File: src/rtl/rr_arbiter_pkg.sv
// Shared types and helpers for the round-robin arbiter.
package rr_arbiter_pkg;

    // Arbiter control state
    typedef enum logic [0:0] {
        StIdle  = 1'b0,
        StGrant = 1'b1
    } state_e;

    // Width of an encoded requester index; never narrower than one bit
    function automatic int unsigned idx_width(input int unsigned n);
        if (n <= 1) begin
            return 1;
        end
        return $clog2(n);
    endfunction

endpackage

File: src/rtl/rr_pick.sv
// Combinational round-robin pick: first set request bit at or after ptr,
// wrapping around. Built as a double-width search so the wrap case needs
// no second priority encoder in series.
module rr_pick
    import rr_arbiter_pkg::*;
#(
    parameter  int unsigned N     = 4,
    localparam int unsigned IDX_W = idx_width(N)
) (
    input  logic [N-1:0]     req,
    input  logic [IDX_W-1:0] ptr,
    output logic [N-1:0]     pick,
    output logic [IDX_W-1:0] pick_idx,
    output logic             any
);

    logic [N-1:0]   therm;
    logic [2*N-1:0] dbl;
    logic           found;

    // Thermometer mask of positions >= ptr; lower half of dbl is the masked
    // request, upper half the unmasked request used when nothing sits at or
    // above ptr.
    always_comb begin
        therm = '0;
        for (int i = 0; i < int'(N); i++) begin
            therm[i] = (i >= int'(ptr));
        end
        dbl = {req, req & therm};
    end

    // Lowest set bit of dbl wins; fold its position back into 0..N-1
    always_comb begin
        pick     = '0;
        pick_idx = '0;
        found    = 1'b0;
        for (int j = 0; j < int'(2 * N); j++) begin
            if (!found && dbl[j]) begin
                found             = 1'b1;
                pick[j % int'(N)] = 1'b1;
                pick_idx          = IDX_W'(j % int'(N));
            end
        end
        any = |req;
    end

endmodule

File: src/rtl/rr_arbiter.sv
// Round-robin arbiter with registered one-hot grant and ack handshake.
// Optional burst hold: define RR_ARB_LOCK_EN to add the lock input, which
// keeps the grant on the current owner across acks.
module rr_arbiter
    import rr_arbiter_pkg::*;
#(
    parameter  int unsigned N     = 4,
    localparam int unsigned IDX_W = idx_width(N)
) (
    input  logic             clk,
    input  logic             rst,
    input  logic [N-1:0]     req,
    input  logic             ack,
`ifdef RR_ARB_LOCK_EN
    input  logic             lock,
`endif
    output logic [N-1:0]     gnt,
    output logic [IDX_W-1:0] gnt_idx,
    output logic             gnt_valid
);

    state_e           state_q, state_d;
    logic [N-1:0]     gnt_q, gnt_d;
    logic [IDX_W-1:0] gnt_idx_q, gnt_idx_d;
    logic [IDX_W-1:0] ptr_q, ptr_d;

    logic [IDX_W-1:0] ptr_adv;
    logic [IDX_W-1:0] pick_ptr;
    logic [N-1:0]     pick;
    logic [IDX_W-1:0] pick_idx;
    logic             pick_any;
    logic             hold;
    logic             owner_req;
    logic             rotate;

`ifdef RR_ARB_LOCK_EN
    assign hold = lock;
`else
    assign hold = 1'b0;
`endif

    // Priority pointer one past the current owner, wrapping at N-1
    assign ptr_adv = (gnt_idx_q == IDX_W'(N - 1)) ? '0 : gnt_idx_q + IDX_W'(1);

    // Current owner is still requesting
    assign owner_req = |(req & gnt_q);

    // An unlocked ack rotates priority; ack wins over a same-cycle withdrawal
    assign rotate = (state_q == StGrant) && ack && !hold;

    // On rotation the re-pick searches from the advanced pointer
    assign pick_ptr = rotate ? ptr_adv : ptr_q;

    rr_pick #(
        .N (N)
    ) u_pick (
        .req      (req),
        .ptr      (pick_ptr),
        .pick     (pick),
        .pick_idx (pick_idx),
        .any      (pick_any)
    );

    // Next-state, grant and pointer update
    always_comb begin
        state_d   = state_q;
        gnt_d     = gnt_q;
        gnt_idx_d = gnt_idx_q;
        ptr_d     = ptr_q;

        case (state_q)
            StIdle: begin
                // ack is ignored while idle
                if (pick_any) begin
                    state_d   = StGrant;
                    gnt_d     = pick;
                    gnt_idx_d = pick_idx;
                end
            end

            StGrant: begin
                if (rotate) begin
                    ptr_d = ptr_adv;
                    if (pick_any) begin
                        gnt_d     = pick;
                        gnt_idx_d = pick_idx;
                    end else begin
                        state_d   = StIdle;
                        gnt_d     = '0;
                        gnt_idx_d = '0;
                    end
                end else if (!owner_req) begin
                    // Owner withdrew without a rotating ack: release, keep ptr
                    state_d   = StIdle;
                    gnt_d     = '0;
                    gnt_idx_d = '0;
                end
                // Otherwise hold, including a locked ack from a live owner
            end

            default: begin
                state_d   = StIdle;
                gnt_d     = '0;
                gnt_idx_d = '0;
            end
        endcase
    end

    // State registers with synchronous reset
    always_ff @(posedge clk) begin
        if (rst) begin
            state_q   <= StIdle;
            gnt_q     <= '0;
            gnt_idx_q <= '0;
            ptr_q     <= '0;
        end else begin
            state_q   <= state_d;
            gnt_q     <= gnt_d;
            gnt_idx_q <= gnt_idx_d;
            ptr_q     <= ptr_d;
        end
    end

    assign gnt       = gnt_q;
    assign gnt_idx   = gnt_idx_q;
    assign gnt_valid = (state_q == StGrant);

`ifndef SYNTHESIS
    a_gnt_onehot0 : assert property (@(posedge clk) disable iff (rst) $onehot0(gnt_q));
    a_valid_match : assert property (@(posedge clk) disable iff (rst) gnt_valid == (|gnt_q));
    a_idx_match   : assert property (@(posedge clk) disable iff (rst)
                                     gnt_valid |-> gnt_q[gnt_idx_q]);
`endif

endmodule

File: config.mk
export PLATFORM = asap7
export DESIGN_NAME = rr_arbiter
export DESIGN_NICKNAME = d
export VERILOG_FILES = /design/src/rtl/rr_arbiter_pkg.sv /design/src/rtl/rr_pick.sv /design/src/rtl/rr_arbiter.sv
export SDC_FILE = /design/constraint.sdc
export NUM_CORES = 1
export LEC_CHECK = 0
export BUFFER_PORTS_ARGS = -buffer_cell BUFx2_ASAP7_75t_R
export CAP_MARGIN = 20
export CORE_MARGIN = 2.5
export CORE_UTILIZATION = 54
export CORNER = BC
export CTS_CLUSTER_DIAMETER = 30
export DETAILED_ROUTE_END_ITERATION = 6
export PLACE_DENSITY = 0.76
export SYNTH_ARGS = -nofsm -noshare
export SYNTH_HDL_FRONTEND = slang
export SYNTH_SLANG_ARGS = --single-unit
File: constraint.sdc
# times in ps, capacitances in fF
create_clock -name clk -period 200 [get_ports clk]
set_input_delay 60 -clock clk [delete_from_list [all_inputs] [get_ports clk]]
set_output_delay 60 -clock clk [all_outputs]
set_load 2 [all_outputs]
==> results of run 1 <==
-- Yosys cell counts (all sizes together) --
cell type  number
AO21            4
DFFHQN          9
OR2             1
AOI21           6
AND4            5
OR4             1
OA211           4
AOI211          2
NOR2            3
AO32            2
OA21            3
OAI21           1
AND3            4
XOR2            1
AND2            2
BUF             5
OR5             1
INV            15
OR3             6
AOI22           2
NAND2           3
OA31            2
-- placed cells by master, fill, tap and decap left out, drive strengths merged --
master	count
AOI21	6
AO32	2
AND3	4
BUF	20
DFFHQN	9
AOI211	2
XOR2	1
OR5	1
AND4	5
AND2	2
OR3	6
OA21	3
AO21	4
OA211	4
OR4	1
OR2	1
INV	15
OA31	2
NAND2	3
NOR2	3
OAI21	1
AOI22	2
-- report_power, final --
| group | switching (mW) | internal [mW] |
|---|---|---|
| Clock | 0.0228 | 0.0264 |
| Sequential | 0.00713 | 0.0749 |
| Combinational | 0.0287 | 0.0269 |
-- stage by stage --
stage,std cells,worst slack [ps],util,power [mW]
finish,125,18.7,0.739,0.187
global route,125,15.0,0.739,0.193
CTS,125,18.9,0.739,0.188
detailed placement,121,4.23,0.721,0.140
global placement,121,6.58,0.721,0.139
floorplan,82,14.6,-,0.126
-- cells by family after synthesis --
kind of cell,after synthesis
buffers and inverters,20
AO/OA/AOI/OAI,26
AND/OR/NAND/NOR,26
flip-flops,9
XOR/XNOR,1
-- cell type report --
type                    instances  share of cell area
multi-input cells              53               0.509
repair buffers                 16               0.104
inverters                      15              0.0652
clock buffers                   4              0.0251
well taps                      28              0.0703
flip-flops and latches          9               0.226
-- path summary, 6_finish.rpt --
kind / startpoint / end / cells after the start
worst max-delay path: gnt_idx[0]$_SDFFE_PP0P_ / gnt_idx[0] / 2
worst min-delay path: rst / gnt_valid$_SDFF_PP0_ / 2
worst max register to register: gnt_valid$_SDFF_PP0_ / gnt_idx[0]$_SDFFE_PP0P_ / 5
worst min register to register: gnt[2]$_SDFFE_PP0P_ / gnt[2]$_SDFFE_PP0P_ / 2
-- flip-flops by register name (all words and copies together), names as in the netlist --
register   flops
gnt            4
ptr_q          2
gnt_idx        2
gnt_valid      1
-- layer usage --
layer,global-route usage,part of all wire,vias to the layer above
M7,0,0,-
M6,0,0,0
M5,0.00989,0.038,0
M4,0.0210,0.11,12
M3,0.0601,0.49,49
M2,0.0642,0.36,418
M1,-,-,319
==> reports/qor.yml, run 1 <==
holdWs_ps: 40.8
dp_hpwl_um: 171
hold_viol_final: 0
worstPathCellList: "INVx1, BUFx2"
synth_comb_area_leader: "compound AO/OA/AOI/OAI gates"
final-max-slew-violation-count: 0
finalSetupViolCount: 0
synth_compound_area_frac: 0.335
start_util: 0.618
fin_area_um2: 11.6
synth_fp_nets: 89
clk_path_buf_depth: 2
yosys.area_share.simple: 0.257
cts_made_buffers: 3
place_area_um2: 11.3
peakVddDrop_mv: 6.01
vias: 798
root_buffer: "BUFx2"
fin_nets: 105
crit_slowest_cell: "DFFHQNx1"
p_leak_nw: 6.97
die_h_um: 9.24
synth_adder_area_share: 0
multi_input_area_um2: 5.92
cts_resized: 0
status: "finished, final reports clean"
period_needed_ps: 181
grt_max_degree: 11
rows: 14
diodes: 0
wl_m2_um: 75
port_buffers: 13
netlist_area_um2: 9.71
start_kind: "register"
synthCells: 82
m3RoutedLength_um: 103
grt_usage: 0.0318
wl_per_cell_um: 1.69
drt-total-wl_um: 211
drt-initial-drc-count: 38
hold_class: "in -> reg"
skew_ps: 1.52
ys_seq_area_frac: 0.270
critical_path.top_delay_family: "flip-flops"
seq_area_um2: 2.62
cts.sinks: 9
ys_top_cells_by_area: "DFFHQNx1 (27%), AOI21x1 (7.2%), INVx1 (5.4%)"
postCtsSetupBuffers: 0
dr_wl_m4_um: 24
worst-path-buf-inv: 2
ctsHoldBuffers: 0
dieArea_um2: 85.4
maxSlewHeadroom: 0.810
crit_path_max_fanout: 6
clk_pin_slew_ps: 13
fill_cells: 83
grt_pass1_wl_um: 363
synth.avg_cell_area_um2: 0.118
fmax_ghz: 5.52
ios: 14
required_ps: 140
synth-xor-area-share: 0.0180
yosysUniqueCellTypes: 27
clkLatencyLatePin_ps: 28
h-tree-depth: 1
setup_tns_ps: 0
drc: 0
cap_violations: 0
max_stage_delay_ps: 54
finalWeightedCongestion: 0.494
crit_arrival_ps: 121
first_global_vias: 777
r2r_setup_slack_ps: 22
grt-ovfl-total: 0
area_delta_synth_final_pct: 19.7
period_share: 0.906
crit_type: "reg -> out"
rsz0062_at_grt: "no"
p_per_area_nw_per_um2: 16100
first_pass_iters: 2
cts_tree: "done"
worstMarginPinSlew_ps: 60.8
worstSetupEndpointType: "output port"
yosysTopAreaCell: "DFFHQNx1"
drtAntennaViolNets: 0
ys_seq_elements: 9
synth.top_cell.area_share: 0.270
die_w_um: 9.24
design.core.area_um2: 15.7
viasPerCell: 6.38
drive_above_1_share: 0.412
yosys_warnings: 1
Power figures use the tool's default switching activity.
==> run 2: changes to the inputs <==
--- a/config.mk
+++ b/config.mk
@@ -8,11 +8,12 @@
 export BUFFER_PORTS_ARGS = -buffer_cell BUFx2_ASAP7_75t_R
 export CAP_MARGIN = 20
 export CORE_MARGIN = 2.5
-export CORE_UTILIZATION = 54
+export CORE_UTILIZATION = 45
 export CORNER = BC
+export CTS_BUF_LIST = BUFx16f_ASAP7_75t_R
 export CTS_CLUSTER_DIAMETER = 30
 export DETAILED_ROUTE_END_ITERATION = 6
-export PLACE_DENSITY = 0.76
+export PLACE_DENSITY = 0.65
 export SYNTH_ARGS = -nofsm -noshare
 export SYNTH_HDL_FRONTEND = slang
 export SYNTH_SLANG_ARGS = --single-unit
==> run 2 against run 1 <==
Against the previous run: maximum frequency shrank 0.15%; clock skew down 0.73 ps; largest cell class unchanged; utilization decreased by 10 points; worst hold slack improved by 3.0 ps; final cell count rose by 4.8%; setup slack worse by 0.27 ps; sequential power rose by 1%; non-clock buffer count rose by 2; critical path type is now reg -> reg.
==> reports/qor.yml, run 2 (synthesized netlist as in run 1, its figures left out) <==
clkLatencyLatePin_ps: 27  # about the same
required_ps: 216  # +76 ps
h-tree-depth: 1  # unchanged
grt_max_degree: 11  # unchanged
post-place-ws_ps: 4.43  # +0.196 ps
cts_tree: "done"
die_w_um: 9.65  # +4.4%
crit_type: "reg -> reg"
postCtsSetupBuffers: 0  # unchanged
start_kind: "register"
crit_arrival_ps: 198  # +77 ps
layout_common_cells: "INVx1 (13), BUFx2 (13), DFFHQNx1 (9), AOI21x1 (6), OR3x1 (5)"
place_area_um2: 11.7  # +3.1%
cts.sinks: 9  # unchanged
finalWeightedCongestion: 0.487  # -1.4%
max_stage_delay_ps: 55  # about the same
drive_above_1_share: 0.414  # +0.00177
cts_resized: 0  # unchanged
r2r_setup_slack_ps: 18  # -4 ps
crit_path_max_fanout: 10  # +4
worstPathCellList: "INVx6, AND4x2, OR3x1, AND4x2, OA31x2"
largest_reg_flops: 4  # unchanged
dieArea_um2: 93.0  # +9.0%
holdWs_ps: 43.8  # +2.99 ps
maxSlewHeadroom: 0.830  # +0.0202
hold_viol_final: 0  # unchanged
grt-ovfl-total: 0  # unchanged
worstMarginPinSlew_ps: 54.3  # -6.47 ps
drtAntennaViolNets: 0  # unchanged
drt-initial-drc-count: 9  # -76%
port_buffers: 13  # unchanged
clk_pin_slew_ps: 6  # -7 ps
status: "finished, final reports clean"
crit_slowest_cell: "DFFHQNx1"
cts_made_buffers: 3  # unchanged
rows: 16  # +2
hold_class: "in -> reg"
p_leak_nw: 8.23  # +18%
final-max-slew-violation-count: 0  # unchanged
first_global_vias: 767  # -1.3%
drc: 0  # unchanged
crit_top_cell: "AND4x2"
die_h_um: 9.65  # +4.4%
hold_start: "rst"
viasPerCell: 6.25  # -2.1%
vias: 819  # +2.6%
wl_per_cell_um: 1.69  # +0.39%
area_delta_synth_final_pct: 30.6
peakVddDrop_mv: 10.6  # +77%
reg2reg_from: "gnt_valid$_SDFF_PP0_"
p_per_area_nw_per_um2: 24800  # +54%
utilization: 0.640  # -0.0996
ios: 14  # unchanged
ctsHoldBuffers: 0  # unchanged
finalSetupViolCount: 0  # unchanged
worstSetupEndpointType: "register"
root_buffer: "BUFx16f"
start_util: 0.490  # -0.128
first_pass_iters: 3  # +1
setup_tns_ps: 0  # unchanged
crit_start: "gnt_valid$_SDFF_PP0_"
cap_violations: 0  # unchanged
grt_usage: 0.0309  # -0.000958
grt_pass1_wl_um: 357  # -1.7%
setup_ws_ps: 18.5  # -0.268 ps
diodes: 0  # unchanged
clk_path_buf_depth: 2  # unchanged
drt-total-wl_um: 222  # +5.2%
design.core.area_um2: 19.8  # +26%
rsz0062_at_grt: "no"
period_share: 0.908  # +0.00134
fin_area_um2: 12.7  # +9.2%
period_needed_ps: 182  # +0.268 ps
fin_nets: 107  # +1.9%
dp_hpwl_um: 177  # +3.5%
fmax_ghz: 5.51  # -0.15%
skew_ps: 0.798  # -0.726 ps
[run 2: layer usage]
| metal | share of wire | routed length [µm] | global-route usage |
|---|---|---|---|
| M3 | 0.47 | 105 | 0.0588 |
| M6 | 0 | 0 | 0 |
| M4 | 0.13 | 28 | 0.0246 |
| M5 | 0.041 | 9 | 0.0122 |
| M2 | 0.35 | 78 | 0.0560 |
| M7 | 0 | 0 | 0 |
[run 2: power by group]
group	internal [mW]	leakage (nW)	total [mW]	switching, mW
combinational	0.0278	5.77	0.0569	0.0291
clock	0.137	0.995	0.174	0.0369
sequential	0.0759	1.46	0.0830	0.00715
[run 2: cell type report]
cell class / count / area [µm²]
Sequential cell: 9 / 2.62
Timing Repair Buffer: 18 / 1.44
Tap cell: 32 / 0.933
Fill cell: 118 / 7.14
Inverter: 15 / 0.758
Clock buffer: 3 / 0.962
Multi-Input combinational cell: 53 / 5.92
Clock inverter: 1 / 0.0437
[run 2: worst max-delay path, delay by kind of cell, from the launching register on]
kind                   cells  cell delay (ps)
buffers and inverters      1               15
flip-flops                 1               55
AND/OR/NAND/NOR            3               76
AO/OA/AOI/OAI              1               23
[run 2: final timing paths]
check | depth (start not counted) | endpoint
worst max-delay path | 5 | gnt_idx[0]$_SDFFE_PP0P_
worst min-delay path | 2 | gnt_valid$_SDFF_PP0_
worst max register to register | 5 | gnt_idx[0]$_SDFFE_PP0P_
worst min register to register | 2 | gnt[3]$_SDFFE_PP0P_
[run 2: through the flow]
step                      std cells  total power [mW]
after global placement          127             0.141
after detailed placement        127             0.141
after global routing            131             0.322
after CTS                       131             0.316
after floorplan                  82             0.126
final                           131             0.314
==> run 3: changes to the inputs <==
--- a/config.mk
+++ b/config.mk
@@ -14,6 +14,7 @@
 export CTS_CLUSTER_DIAMETER = 30
 export DETAILED_ROUTE_END_ITERATION = 6
 export PLACE_DENSITY = 0.65
+export RECOVER_POWER = 50
 export SYNTH_ARGS = -nofsm -noshare
 export SYNTH_HDL_FRONTEND = slang
 export SYNTH_SLANG_ARGS = --single-unit
==> run 3 against run 2 <==
Against the previous run: utilization is 0.074 points lower; sequential share of layout area hardly changed; maximum frequency hardly changed; final cell count stayed put; worst hold slack better by 0.072 ps; critical path type unchanged; critical endpoint unchanged; highest routed layer unchanged.
==> reports/qor.yml, run 3 (synthesized netlist as in run 1, its figures left out) <==
fin_nets: 107  # unchanged
h-tree-depth: 1  # unchanged
cap_violations: 0  # unchanged
first_pass_iters: 3  # unchanged
crit_type: "reg -> reg"
vias: 826  # +0.85%
reg2reg_from: "gnt_valid$_SDFF_PP0_"
finalSetupViolCount: 0  # unchanged
required_ps: 216  # about the same
final_common_cell: "BUFx2"
layout_common_cells: "BUFx2 (14), INVx1 (13), DFFHQNx1 (9), AOI21x1 (6), OR3x1 (5)"
clk_pin_slew_ps: 6  # about the same
drt-total-wl_um: 222  # unchanged
cts_tree: "done"
final-max-slew-violation-count: 0  # unchanged
crit_path_max_fanout: 10  # unchanged
dp_hpwl_um: 177  # unchanged
drt-initial-drc-count: 8  # -1
clk_path_buf_depth: 2  # unchanged
die_w_um: 9.65  # unchanged
finalWeightedCongestion: 0.487  # unchanged
rsz0062_at_grt: "no"
worstSetupEndpointType: "register"
crit_arrival_ps: 198  # about the same
grt-ovfl-total: 0  # unchanged
port_buffers: 13  # unchanged
r2r_setup_slack_ps: 18  # about the same
grt_pass1_wl_um: 357  # unchanged
drc: 0  # unchanged
status: "finished, final reports clean"
worst-path-buf-inv: 1  # unchanged
path_depth: 5  # unchanged
worstHoldEndpoint: "gnt_valid$_SDFF_PP0_"
peakVddDrop_mv: 10.6  # about the same
clkLatencyLatePin_ps: 27  # about the same
hold_start: "rst"
p_leak_nw: 8.18  # -0.59%
design.core.area_um2: 19.8  # unchanged
postCtsSetupBuffers: 0  # unchanged
root_buffer: "BUFx16f"
fill_cells: 119  # +0.85%
p_per_area_nw_per_um2: 24800  # about the same
drtAntennaViolNets: 0  # unchanged
skew_ps: 0.797  # -0.000777 ps
wl_per_cell_um: 1.69  # unchanged
cts.sinks: 9  # unchanged
grt_max_degree: 11  # unchanged
crit_slowest_cell: "DFFHQNx1"
largest_reg_flops: 4  # unchanged
hold_viol_final: 0  # unchanged
holdWs_ps: 43.8  # +0.0718 ps
setup_tns_ps: 0  # unchanged
critical_path.top_delay_family: "simple AND/OR/NAND/NOR gates"
hold_class: "in -> reg"
grt_usage: 0.0309  # unchanged
viasPerCell: 6.31  # +0.85%
start_kind: "register"
rows: 16  # unchanged
r2r-end: "gnt_idx[0]$_SDFFE_PP0P_"
reg2reg_depth: 5  # unchanged
max_stage_delay_ps: 55  # about the same
diodes: 0  # unchanged
crit_top_cell: "AND4x2"
ios: 14  # unchanged
ctsHoldBuffers: 0  # unchanged
period_share: 0.908  # about the same
maxSlewHeadroom: 0.830  # unchanged
worstPathCellList: "INVx6, AND4x2, OR3x1, AND4x2, OA31x2"
start_util: 0.490  # unchanged
dieArea_um2: 93.0  # unchanged
cts_made_buffers: 3  # unchanged
drive_above_1_share: 0.414  # unchanged
min_delay_path_depth: 2  # unchanged
fmax_ghz: 5.51  # about the same
cts_resized: 0  # unchanged
first_global_vias: 767  # unchanged
area_delta_synth_final_pct: 30.5
die_h_um: 9.65  # unchanged
worstMarginPinSlew_ps: 54.3  # +0.0000610 ps
period_needed_ps: 182  # +0.00490 ps
run 3: cell types whose count changed in the layout (fill, tap and decap cells not counted):
cell / before / now
BUFx2: 13 / 14
BUFx3: 4 / 3
run 3: worst reg2reg max path, stage delays in order (launching register included):
cell	delay, ps
DFFHQNx1	55
INVx6	16
AND4x2	32
OR3x1	15
AND4x2	30
OA31x2	23
run 3: power by group:
part | internal, mW | switching [mW]
Clock | 0.137 | 0.0369
Sequential | 0.0759 | 0.00715
Combinational | 0.0277 | 0.0291
Total | 0.241 | 0.0731
run 3: metrics by stage:
step	power, mW	cell area [µm²]	utilization	worst slack, ps	std cells
CTS	0.316	12.7	0.640	19.9	131
finish	0.314	12.7	0.639	18.5	131
detailed placement	0.141	11.7	0.589	4.43	127
floorplan	0.126	9.71	-	14.6	82
global route	0.322	12.7	0.639	16.0	131
global placement	0.141	11.7	0.589	6.70	127
run 3: area by class of cell:
| type | count | area [µm²] | share of cell area |
|---|---|---|---|
| multi-input cells | 53 | 5.92 | 0.467 |
| flip-flops and latches | 9 | 2.62 | 0.207 |
| repair buffers | 18 | 1.43 | 0.113 |
| clock buffers | 3 | 0.962 | 0.0759 |
| well taps | 32 | 0.933 | 0.0736 |
| inverters | 15 | 0.758 | 0.0598 |
| clock inverters | 1 | 0.0437 | 0.00345 |
run 3: worst max path at each step:
stage | slack (ps) | start | end
floorplan | 15 | ack | gnt_idx[0]$_SDFFE_PP0P_
global placement | 7 | ack | gnt_idx[0]$_SDFFE_PP0P_
detailed placement | 4 | ack | gnt_idx[0]$_SDFFE_PP0P_
CTS | 20 | gnt_valid$_SDFF_PP0_ | gnt_idx[0]$_SDFFE_PP0P_
global route | 16 | gnt_valid$_SDFF_PP0_ | gnt_idx[0]$_SDFFE_PP0P_
finish | 18 | gnt_valid$_SDFF_PP0_ | gnt_idx[0]$_SDFFE_PP0P_
run 3: routing by layer:
| layer | vias up | wire, µm | part of all wire | GRT usage |
|---|---|---|---|---|
| M5 | 0 | 9 | 0.041 | 0.0122 |
| M2 | 439 | 78 | 0.35 | 0.0560 |
| M7 | - | 0 | 0 | 0 |
| M1 | 323 | - | - | - |
| M4 | 10 | 28 | 0.13 | 0.0246 |
| M3 | 54 | 106 | 0.48 | 0.0588 |
| M6 | 0 | 0 | 0 | 0 |
